### src/rtl/dm_ctrl_pkg.sv
// Shared types and constants for the data-memory access sequencer.
package dm_ctrl_pkg;

   localparam int DATA_W      = 16;
   localparam int TIMEOUT_DEF = 16;

   typedef enum logic [1:0] {
      ST_IDLE  = 2'd0,
      ST_ISSUE = 2'd1,
      ST_WAIT  = 2'd2,
      ST_DONE  = 2'd3
   } dm_state_e;

endpackage

### src/rtl/dm_wait_timer.sv
// WAIT-cycle counter with clear/enable; flags the last permitted WAIT cycle.
module dm_wait_timer
   import dm_ctrl_pkg::*;
#(
   parameter int TIMEOUT_CYC = TIMEOUT_DEF
) (
   input  logic clk,
   input  logic rst,
   input  logic clr,
   input  logic en,
   output logic expired
);

   logic [7:0] count;

   // NOTE: sequential state uses non-blocking assignments so every register samples pre-edge values.
   always_ff @(posedge clk) begin
      if (rst || clr) begin
         count <= 8'd0;
      end else if (en) begin
         count <= count + 8'd1;
      end
   end

   // Count starts at 0 in the first WAIT cycle, so this marks WAIT cycle number TIMEOUT_CYC.
   assign expired = (count == 8'(TIMEOUT_CYC - 1));

endmodule

### src/rtl/dm_access_ctrl.sv
// Data-memory stage sequencer: one read/write per request, stall/done handshake, halt drain.
// Optional build macro ALIGN_CHECK_EN faults odd-address requests without a memory strobe.
module dm_access_ctrl
   import dm_ctrl_pkg::*;
#(
   parameter int TIMEOUT_CYC = TIMEOUT_DEF
) (
   input  logic              clk,
   input  logic              rst,
   input  logic [DATA_W-1:0] EXDM_ALU,
   input  logic [DATA_W-1:0] EXDM_RTData,
   input  logic              EXDM_MemRead,
   input  logic              EXDM_MemWrt,
   input  logic              EXDM_HaltSig,
   output logic [DATA_W-1:0] mem_addr,
   output logic [DATA_W-1:0] mem_wdata,
   output logic              mem_en,
   output logic              mem_wr,
   input  logic [DATA_W-1:0] mem_rdata,
   input  logic              mem_stall,
   input  logic              mem_done,
   output logic              dm_stall,
   output logic [DATA_W-1:0] DM_rdata,
   output logic              DM_valid,
   output logic              DM_err,
   output logic              halt_done
);

   dm_state_e state, next_state;
   logic      req_any, req_one, req_bad, misalign;
   logic      fault, tmr_clr, tmr_en, tmr_expired;
   logic      halt_pend;

   dm_wait_timer #(.TIMEOUT_CYC(TIMEOUT_CYC)) u_timer (
      .clk     (clk),
      .rst     (rst),
      .clr     (tmr_clr),
      .en      (tmr_en),
      .expired (tmr_expired)
   );

   assign req_any = EXDM_MemRead | EXDM_MemWrt;
   assign req_one = EXDM_MemRead ^ EXDM_MemWrt;
   assign req_bad = EXDM_MemRead & EXDM_MemWrt;

`ifdef ALIGN_CHECK_EN
   assign misalign = req_one & EXDM_ALU[0];
`else
   assign misalign = 1'b0;
`endif

   // NOTE: every always_comb output gets a default first so no path leaves it unassigned (no latch).
   always_comb begin
      next_state = state;
      fault      = 1'b0;
      tmr_clr    = 1'b0;
      tmr_en     = 1'b0;
      case (state)
         ST_IDLE: begin
            if (req_bad || misalign) begin
               next_state = ST_DONE;
               fault      = 1'b1;
            end else if (req_one) begin
               next_state = ST_ISSUE;
            end
         end
         ST_ISSUE: begin
            if (!mem_stall) begin
               next_state = ST_WAIT;
               tmr_clr    = 1'b1;
            end
         end
         ST_WAIT: begin
            tmr_en = 1'b1;
            // A done arriving in the final WAIT cycle still completes the access.
            if (mem_done) begin
               next_state = ST_DONE;
            end else if (tmr_expired) begin
               next_state = ST_DONE;
               fault      = 1'b1;
            end
         end
         ST_DONE: next_state = ST_IDLE;
         default: next_state = ST_IDLE;
      endcase
   end

   assign dm_stall = ((state == ST_IDLE) && req_any) || (state == ST_ISSUE) || (state == ST_WAIT);

   always_ff @(posedge clk) begin
      if (rst) begin
         state     <= ST_IDLE;
         mem_addr  <= '0;
         mem_wdata <= '0;
         mem_en    <= 1'b0;
         mem_wr    <= 1'b0;
         DM_rdata  <= '0;
         DM_valid  <= 1'b0;
         DM_err    <= 1'b0;
         halt_done <= 1'b0;
         halt_pend <= 1'b0;
      end else begin
         state    <= next_state;
         mem_en   <= (next_state == ST_ISSUE);
         DM_valid <= (next_state == ST_DONE) && !fault;
         DM_err   <= (next_state == ST_DONE) && fault;

         if ((state == ST_IDLE) && (next_state == ST_ISSUE)) begin
            mem_addr  <= EXDM_ALU;
            mem_wdata <= EXDM_RTData;
            mem_wr    <= EXDM_MemWrt;
         end

         if ((state == ST_WAIT) && mem_done && !mem_wr) begin
            DM_rdata <= mem_rdata;
         end

         // A halt seen alongside a request is deferred until that access leaves DONE.
         if ((state == ST_IDLE) && EXDM_HaltSig) begin
            if (req_any) halt_pend <= 1'b1;
            else         halt_done <= 1'b1;
         end
         if ((state == ST_DONE) && halt_pend) begin
            halt_done <= 1'b1;
            halt_pend <= 1'b0;
         end
      end
   end

endmodule

### config.mk
export PLATFORM = ihp-sg13g2
export DESIGN_NAME = dm_access_ctrl
export DESIGN_NICKNAME = d
export VERILOG_FILES = /design/src/rtl/dm_ctrl_pkg.sv /design/src/rtl/dm_wait_timer.sv /design/src/rtl/dm_access_ctrl.sv
export SDC_FILE = /design/constraint.sdc
export NUM_CORES = 1
export LEC_CHECK = 0
export BUFFER_PORTS_ARGS = -buffer_cell sg13g2_buf_2
export CAP_MARGIN = 40
export CORE_UTILIZATION = 47
export CTS_BUF_LIST = sg13g2_buf_8
export CTS_CLUSTER_DIAMETER = 120
export DETAILED_ROUTE_END_ITERATION = 7
export PLACE_DENSITY_LB_ADDON = 0.12
export SYNTH_ARGS = -nofsm -noshare
export SYNTH_HDL_FRONTEND = slang
export SYNTH_HIERARCHICAL = 1
export SYNTH_SLANG_ARGS = --single-unit
### constraint.sdc
create_clock -name clk -period 1.43 [get_ports clk]
set_input_delay 0.286 -clock clk [delete_from_list [all_inputs] [get_ports clk]]
set_output_delay 0.286 -clock clk [all_outputs]
set_load 0.05 [all_outputs]
==> results.py, run 1 <==
metrics = {
    "status": {
        "outcome": "finished with violations",
        "violations": "max-fanout violations",
    },
    "clocking": {
        "cts_tree": "done",
        "h-tree-depth": 4,
        "ctsHoldBuffers": 0,
        "clk_latency_ns": 0.22,
        "cts.clk_slew.worst_paths_ns": 0.03,
        "numCtsBuffers": 17,
        "numClockSinks": 64,
        "clock_path_buffers": 2,
        "cts-root-buf": "buf_8",
    },
    "routing": {
        "vias": 2470,
        "route.detailed.drc": 0,
        "drtIter0Drc": 130,
        "wl_metal4_um": 99,
        "ant_nets": 0,
        "wl_metal2_um": 5834,
        "routedWlPerCell_um": 21.08,
        "drt_wl_total_um": 10630,
        "drt_first_pass_iters": 4,
        "dr_wl_metal3_um": 4691,
        "viasPerCell": 4.901,
    },
    "floorplan": {
        "taps": 0,
        "die_w_um": 141.6,
        "start_util_pct": 49.37,
        "ios": 109,
        "coreArea_mm2": 0.01083,
        "die_h_um": 141.6,
        "std_cell_rows": 27,
        "die_area_mm2": 0.02006,
    },
    "critical_path": {
        "critPathLaunchType": "flop",
        "cp.arrival_ns": 1.46,
        "end_kind": "flop",
        "crit_fanout": 8,
        "cp.required_ns": 1.53,
        "worstSetupPathType": "reg -> reg",
    },
    "global_route": {
        "grt_pass1_wl_um": 16810,
        "grt_max_degree": 17,
        "antenna_found_initial": 0,
        "grt_use_total_pct": 7.738,
        "grt_pass1_vias": 2694,
        "overflow": 0,
    },
    "placement": {
        "portBuffers": 108,
        "dp_hpwl_um": 8661,
        "gp_congestion": 0.5112,
        "pre_cts_slack_ns": 0.002029,
        "placed_area_mm2": 0.006871,
    },
    "timing": {
        "skew_ns": 0.003834,
        "drv_fanout": 1,
        "rsz0062_at_grt": "yes",
        "tightest_slew_ns": 0.2240,
        "fmax_ghz": 0.7386,
        "setup_viol": 0,
        "hold_viol": 0,
        "period_needed_ns": 1.354,
        "fin_ws_ns": 0.07614,
        "finalCritPeriodShare_pct": 94.68,
        "slew_violations": 0,
        "max-slew-margin-rel_pct": 91.07,
    },
    "finish": {
        "final_area_mm2": 0.007305,
        "num_antenna_cells": 0,
        "layout-drive-gt1-share_pct": 28.17,
        "area_delta_synth_final_pct": 36.66,
        "utilization_pct": 67.47,
        "nNetsFinal": 561,
    },
    "synthesis": {
        "synth_area_leaders": "dfrbpq_1 (59%), nand2_1 (9.5%), a21oi_1 (6.6%)",
        "synth_cells": 298,
        "ys_top_cells_by_count": "nand2_1 (70), dfrbpq_1 (64), a21oi_1 (39), nor2b_1 (36), buf_1 (16)",
        "ys.flop_type": "dfrbpq_1",
        "yosysMostFrequentCell": "nand2_1",
        "synth_top_area_share_pct": 58.66,
        "syn_avg_cell_area_um2": 17.94,
        "synth_largest_area_cell": "dfrbpq_1",
        "synth-seq-area-share_pct": 58.66,
        "syn_area_mm2": 0.005345,
        "yosys_register_bits": 64,
        "yosysWarnings": 4,
        "synthDistinctLibCells": 26,
    },
    "pwr": {
        "p_switching_mw": 0.9203,
        "p_clk_share_pct": 28.6,
        "p_leak_nw": 257.8,
        "p_int_mw": 3.706,
        "swShare_pct": 19.89,
        "p_comb_share_pct": 14.4,
        "total_power_mw": 4.626,
        "ir_drop_v": 0.01024,
        "sequentialPowerShare_pct": 57.0,
        "pwr_density_cell_mw_per_mm2": 633.3,
    },
    "job": {
        "maxCapViolations": 0,
    },
    "min_path": {
        "hold_class": "in -> reg",
    },
}
## registers in the layout, indices dropped and copies added (netlist names), 2 cells and up
signal and cells:
mem_wdata 16, DM_rdata 16, mem_addr 16, state 2, u_timer/count 8
## final cells by class
| cell class | instances | area [µm²] |
|---|---|---|
| Fill cell | 557 | 3522 |
| Timing Repair Buffer | 145 | 1274 |
| Multi-Input combinational cell | 213 | 2025 |
| Tie cell | 64 | 464.5 |
| Sequential cell | 64 | 3135 |
| Inverter | 1 | 5.443 |
| Clock buffer | 17 | 401.0 |
## per-layer routing
layer | up-vias | global-route usage, % | share of wire [%]
Metal2 | 1072 | 20.01 | 55
Metal1 | 1382 | - | -
Metal4 | 0 | 0 | 0.93
Metal3 | 16 | 11.88 | 44
Metal5 | - | 0 | 0
## cell usage in the layout (no fill, tap or decap), types with 4 or more instances in the layout
cell type / n
a21oi_1: 39
xor2_1: 4
nor2_1: 11
mux2_2: 6
and2_1: 5
nor2b_1: 36
o21ai_1: 6
mux2_1: 10
nand2_1: 70
buf_1: 29
tiehi: 64
buf_8: 17
dfrbpq_1: 64
buf_2: 114
or3_1: 5
## through the flow
step | hold slack (ns) | setup TNS (ns) | std cells
3_3_place_gp | 0.2848 | 0 | 484
6_report | 0.2329 | 0 | 504
5_1_grt | 0.2133 | -0.01755 | 504
4_1_cts | 0.2210 | 0 | 501
2_1_floorplan | 0.2902 | 0 | 360
3_5_place_dp | 0.2899 | 0 | 484
## timing repair
item / 4_1_cts / 5_1_grt
pin swaps: 0 / 1
gates resized for setup: 1 / 0
endpoints found under the setup margin: 8 / 13
setup buffers: 0 / 3
## final timing paths
| path | endpoint | slack, ns | start | cells past startpoint |
|---|---|---|---|---|
| max | DM_rdata[5] | 0.08 | u_timer/count[5] | 7 |
| min | mem_addr[12] | 0.23 | EXDM_ALU[12] | 3 |
| max reg2reg | DM_rdata[5] | 0.08 | u_timer/count[5] | 7 |
| min reg2reg | mem_wdata[12] | 0.30 | mem_wdata[12] | 2 |
## logic make-up (layout without fill, tap and decap cells)
| logic type | count (synthesis) | after routing | share of synthesized area, % |
|---|---|---|---|
| AO/OA/AOI/OAI | 48 | 48 | 8.384 |
| XOR/XNOR | 5 | 5 | 1.358 |
| other | 2 | 64 | 0.2716 |
| flip-flops | 64 | 64 | 58.66 |
| AND/OR/NAND/NOR | 144 | 144 | 22.30 |
| multiplexers | 16 | 16 | 5.635 |
| buffers and inverters | 19 | 163 | 3.394 |
## power by group through the flow
stage | Combinational (mW) | Sequential, mW | Clock [mW]
final | 0.668 | 2.64 | 1.32
after global routing | 0.726 | 2.65 | 1.43
after CTS | 0.667 | 2.64 | 1.35
after detailed placement | 0.665 | 2.66 | 0
after global placement | 0.656 | 2.65 | 0
after floorplan | 0.266 | 2.84 | 0
## worst max-delay path, stage by stage, from the launching register on
cell	delay, ns
dfrbpq_1	0.21
or2_1	0.14
nor4_2	0.18
o21ai_1	0.11
a221oi_1	0.18
buf_2	0.14
buf_4	0.13
mux2_1	0.16
Note: power is estimated with default switching activity, not from simulation.
==> inputs of run 2 (changes only) <==
--- a/config.mk
+++ b/config.mk
@@ -11,6 +11,7 @@
 export CTS_BUF_LIST = sg13g2_buf_8
 export CTS_CLUSTER_DIAMETER = 120
 export DETAILED_ROUTE_END_ITERATION = 7
+export GPL_TIMING_DRIVEN = 0
 export PLACE_DENSITY_LB_ADDON = 0.12
 export SYNTH_ARGS = -nofsm -noshare
 export SYNTH_HDL_FRONTEND = slang
==> results.py, run 2 (synthesis results as in run 1) <==
metrics = {
    "placement": {
        "portBuffers": 108,
        "gp_congestion": 0.5092,
        "dp_hpwl_um": 8677,
        "dp_cells": 485,
        "placed_area_mm2": 0.006898,
    },
    "floorplan": {
        "std_cell_rows": 27,
        "coreArea_mm2": 0.01083,
        "taps": 0,
        "die_w_um": 141.6,
        "start_util_pct": 49.37,
        "ios": 109,
        "die_area_mm2": 0.02006,
        "die_h_um": 141.6,
    },
    "finish": {
        "top_regs": "DM_rdata (16), mem_addr (16), mem_wdata (16)",
        "final_area_mm2": 0.007524,
        "num_antenna_cells": 0,
        "area_delta_synth_final_pct": 40.77,
        "nNetsFinal": 578,
        "stdcell_count": 521,
        "layout-drive-gt1-share_pct": 27.64,
        "final_cell_mix": "buf_2 (108), nand2_1 (70), tiehi (64)",
        "final_common_cell": "buf_2",
    },
    "critical_path": {
        "worstSetupStartpoint": "u_timer/count[3]",
        "worstSetupPathType": "reg -> reg",
        "reg2reg_from": "u_timer/count[3]",
        "crit_fanout": 3,
        "critPathLaunchType": "flop",
        "cp_common_cell": "buf_1",
        "cp.arrival_ns": 1.48,
        "critPathSlowestCell": "dfrbpq_2",
        "end_kind": "flop",
        "max_stage_delay_ns": 0.19,
        "crit_path_cell_trace": "buf_1, buf_1, buf_1, buf_1, buf_1, buf_1, buf_1, buf_1, buf_1, buf_1, buf_1, buf_1, buf_1, buf_1, xor2_1, nor2_1",
        "cpLargestDelayFamily": "buffers and inverters",
        "cp.required_ns": 1.53,
        "cp_num_buf_inv": 14,
    },
    "status": {
        "outcome": "finished with violations",
        "violations": "max-fanout violations",
    },
    "global_route": {
        "overflow": 0,
        "use_metal4_pct": 0,
        "grt_max_degree": 17,
        "metal2_usage_pct": 19.50,
        "grt_use_total_pct": 7.743,
        "antenna_found_initial": 0,
        "grt_pass1_wl_um": 16860,
        "grt.metal3_usage_pct": 12.29,
        "grt.busiest_layer": "Metal2",
        "grt_pass1_vias": 2643,
    },
    "routing": {
        "drt_first_pass_iters": 4,
        "drt_wl_total_um": 11250,
        "route.detailed.drc": 0,
        "drtIter0Drc": 117,
        "vias": 2579,
        "ant_nets": 0,
        "routedWlPerCell_um": 21.60,
        "viasPerCell": 4.950,
    },
    "min_path": {
        "min_from": "EXDM_ALU[12]",
        "hold_class": "in -> reg",
    },
    "timing": {
        "drv_fanout": 1,
        "fmax_ghz": 0.7270,
        "hold_viol": 0,
        "slew_violations": 0,
        "skew_ns": 0.008533,
        "rsz0062_at_grt": "yes",
        "period_needed_ns": 1.375,
        "max-slew-margin-rel_pct": 92.60,
        "setup_viol": 0,
        "tightest_slew_ns": 0.1855,
        "finalCritPeriodShare_pct": 96.19,
    },
    "clocking": {
        "numClockSinks": 64,
        "clock_path_buffers": 2,
        "cts.clk_slew.worst_paths_ns": 0.03,
        "h-tree-depth": 4,
        "clk_latency_ns": 0.22,
        "cts_tree": "done",
        "numCtsBuffers": 17,
        "cts-root-buf": "buf_8",
        "ctsHoldBuffers": 0,
    },
    "pwr": {
        "p_int_mw": 3.733,
        "ir_drop_v": 0.01009,
        "swShare_pct": 20.18,
        "sequentialPowerShare_pct": 56.4,
        "pwr_density_cell_mw_per_mm2": 621.6,
        "p_comb_share_pct": 15.0,
        "p_switching_mw": 0.9437,
        "p_clk_share_pct": 28.6,
        "p_leak_nw": 257.4,
    },
    "job": {
        "maxCapViolations": 0,
    },
}
-- run 2: cell types whose count changed in the layout (fill, tap and decap cells not counted), sizes merged --
cell  delta
buf     +17
-- run 2: cell type report --
class | count | area [µm²]
Buffer | 18 | 176.0
Timing Repair Buffer | 144 | 1310
Inverter | 1 | 5.443
Tie cell | 64 | 464.5
Fill cell | 507 | 3302
Clock buffer | 17 | 401.0
Sequential cell | 64 | 3143
Multi-Input combinational cell | 213 | 2025
-- run 2: through the flow --
stage          TNS [ns]  hold slack, ns  utilization, %  worst slack, ns  power, mW
2_1_floorplan         0          0.2902               -          0.06665      3.105
3_3_place_gp     -1.730          0.2856           62.58          -0.1321      3.301
3_5_place_dp     -4.592          0.2880           63.72          -0.4226      3.334
4_1_cts               0          0.2228           67.97          0.01229      4.692
5_1_grt         -0.1220          0.2198           69.50         -0.04853      4.844
6_report              0          0.2336           69.50          0.05455      4.677
-- run 2: tightest hold or removal path, delay by kind of cell --
kind	cells	cell delay, ns
simple gates	1	0.03
compound gates	1	0.05
buf+inv	1	0.06
-- run 2: layer usage --
layer / wire, µm / up-vias
Metal1: - / 1420
Metal2: 6209 / 1126
Metal3: 4915 / 33
Metal4: 128 / 0
Metal5: 0 / -
-- run 2: what timing repair did --
item | CTS | global route
setup buffers | 2 | 17
pin swaps | 3 | 4
endpoints found under the setup margin | 16 | 14
gates resized for setup | 9 | 6
-- run 2: path summary, 6_finish.rpt --
path	to	cells past startpoint	slack (ns)
hold / removal	mem_addr[12]	3	0.23
hold reg to reg	mem_addr[12]	2	0.29
setup / recovery	u_timer/count[3]	16	0.05
setup reg to reg	u_timer/count[3]	16	0.05
-- run 2: power by group through the flow --
stage | sequential (mW) | combinational (mW) | clock, mW
finish | 2.64 | 0.702 | 1.34
global route | 2.65 | 0.758 | 1.44
CTS | 2.64 | 0.690 | 1.36
detailed placement | 2.66 | 0.677 | 0
global placement | 2.66 | 0.645 | 0
floorplan | 2.84 | 0.266 | 0
==> inputs of run 3 (changes only) <==
--- a/config.mk
+++ b/config.mk
@@ -7,8 +7,7 @@
 export LEC_CHECK = 0
 export BUFFER_PORTS_ARGS = -buffer_cell sg13g2_buf_2
 export CAP_MARGIN = 40
-export CORE_UTILIZATION = 47
-export CTS_BUF_LIST = sg13g2_buf_8
+export CORE_UTILIZATION = 46
 export CTS_CLUSTER_DIAMETER = 120
 export DETAILED_ROUTE_END_ITERATION = 7
 export GPL_TIMING_DRIVEN = 0
==> results.py, run 3 (synthesis results as in run 1) <==
metrics = {
    "status": {
        "outcome": "finished with violations",
        "violations": "max-fanout violations",
    },
    "clocking": {
        "cts_tree": "done",
        "clock_path_buffers": 2,
        "h-tree-depth": 4,
        "ctsHoldBuffers": 0,
        "cts-root-buf": "buf_4",
        "cts.clk_slew.worst_paths_ns": 0.03,
        "numCtsBuffers": 17,
        "clk_latency_ns": 0.32,
        "numClockSinks": 64,
    },
    "floorplan": {
        "taps": 0,
        "std_cell_rows": 28,
        "die_area_mm2": 0.02039,
        "die_w_um": 142.8,
        "ios": 109,
        "start_util_pct": 46.97,
        "die_h_um": 142.8,
        "coreArea_mm2": 0.01138,
    },
    "timing": {
        "fmax_ghz": 0.7497,
        "tightest_slew_ns": 0.1971,
        "skew_ns": 0.002728,
        "drv_fanout": 1,
        "slew_violations": 0,
        "timing.setup.tns_ns": 0,
        "max-slew-margin-rel_pct": 92.14,
        "finalCritPeriodShare_pct": 93.28,
        "rsz0062_at_grt": "yes",
        "setup_viol": 0,
        "period_needed_ns": 1.334,
        "hold_viol": 0,
    },
    "finish": {
        "fillers": 608,
        "layout-drive-gt1-share_pct": 28.71,
        "num_antenna_cells": 0,
        "utilization_pct": 65.04,
        "area_delta_synth_final_pct": 38.46,
        "top_regs": "DM_rdata (16), mem_addr (16), mem_wdata (16)",
        "nNetsFinal": 562,
        "final_common_cell": "buf_2",
        "final_cell_mix": "buf_2 (108), nand2_1 (70), tiehi (64)",
    },
    "routing": {
        "drt_wl_total_um": 10820,
        "viasPerCell": 4.859,
        "vias": 2454,
        "ant_nets": 0,
        "drt_first_pass_iters": 4,
        "drtIter0Drc": 134,
        "route.detailed.drc": 0,
        "routedWlPerCell_um": 21.42,
    },
    "critical_path": {
        "max_stage_delay_ns": 0.21,
        "crit_path_cell_trace": "or2_1, nor4_2, o21ai_1, a221oi_1, buf_4, buf_4, mux2_2",
        "cp_common_cell": "buf_4",
        "reg2reg_from": "u_timer/count[5]",
        "end_kind": "flop",
        "cp.arrival_ns": 1.54,
        "r2r_setup_slack_ns": 0.1,
        "critPathSlowestCell": "dfrbpq_1",
        "cp.required_ns": 1.63,
        "rr_worst_depth": 7,
        "critPathLaunchType": "flop",
        "crit_fanout": 6,
        "worstSetupPathType": "reg -> reg",
        "timing.rr.end": "DM_rdata[9]",
    },
    "job": {
        "maxCapViolations": 0,
    },
    "global_route": {
        "grt_max_degree": 17,
        "grt_pass1_wl_um": 16390,
        "grt_pass1_vias": 2525,
        "overflow": 0,
        "grt_use_total_pct": 7.363,
        "antenna_found_initial": 0,
    },
    "placement": {
        "portBuffers": 108,
        "dp_hpwl_um": 8719,
        "gp_congestion": 0.5098,
    },
    "pwr": {
        "ir_drop_v": 0.01649,
        "p_leak_nw": 287.4,
        "pwr_density_cell_mw_per_mm2": 627.8,
    },
    "min_path": {
        "hold-path-endpoint": "mem_addr[11]",
        "hold_depth": 3,
        "min_from": "EXDM_ALU[11]",
        "hold_class": "in -> reg",
    },
}
==> run 3: changes by cell type in the layout (fill, tap and decap cells not counted) <==
cell | before | now
buf_1 | 48 | 32
buf_4 | 3 | 4
buf_8 | 18 | 17
dfrbpq_1 | 60 | 59
dfrbpq_2 | 4 | 5
==> run 3: worst max-delay path: cells and delay by family (launching register included) <==
family                 cells  cell delay, ns
and+or+nand+nor            2            0.29
AOI/OAI and AO/OA          2            0.28
buffers and inverters      2            0.26
DFF                        1            0.21
muxes                      1            0.18
==> run 3: metrics by stage <==
stage	power, mW	hold slack, ns	cell area (µm²)	std cells	setup slack, ns
CTS	4.662	0.1166	7334	504	0.01656
global route	4.822	0.1086	7401	505	-0.02953
floorplan	3.105	0.2902	5795	360	0.06665
detailed placement	3.334	0.2864	6898	485	-0.3577
finish	4.646	0.1301	7401	505	0.09614
global placement	3.302	0.2851	6775	468	-0.08591
==> run 3: power by group <==
group | internal [mW] | switching [mW] | total [mW]
sequential | 2.59 | 0.0431 | 2.64
combinational | 0.277 | 0.423 | 0.700
clock | 0.840 | 0.471 | 1.31
==> run 3: what timing repair did <==
| item | in CTS | in global routing |
|---|---|---|
| pin swaps | 1 | 4 |
| setup buffers | 2 | 1 |
| setup endpoints to repair | 16 | 15 |
| gates resized for setup | 7 | 10 |
==> run 3: worst max path at each step <==
stage	start	to	slack, ns	cells past startpoint
after CTS	state[1]	DM_rdata[15]	0.02	9
after detailed placement	u_timer/count[3]	DM_rdata[15]	-0.36	8
after global placement	u_timer/count[3]	DM_rdata[1]	-0.09	7
after global routing	u_timer/count[1]	DM_rdata[8]	-0.03	7
final	u_timer/count[5]	DM_rdata[9]	0.1	7
after floorplan	u_timer/count[1]	DM_rdata[13]	0.07	7
==> run 3: final cells by class <==
type / instances / area (µm²) / area share [%]
clock buffer: 17 / 391.9 / 5.295
inverter: 1 / 5.443 / 0.07355
tie: 64 / 464.5 / 6.276
timing repair buffer: 128 / 1194 / 16.13
multi-input combinational: 213 / 2025 / 27.36
sequential: 64 / 3144 / 42.49
buffer: 18 / 176.0 / 2.378
==> run 3: routing by layer <==
metal	wire length (µm)	global-route usage (%)
Metal3	4607	11.40
Metal4	165	0
Metal2	6038	18.91
Metal5	7	0
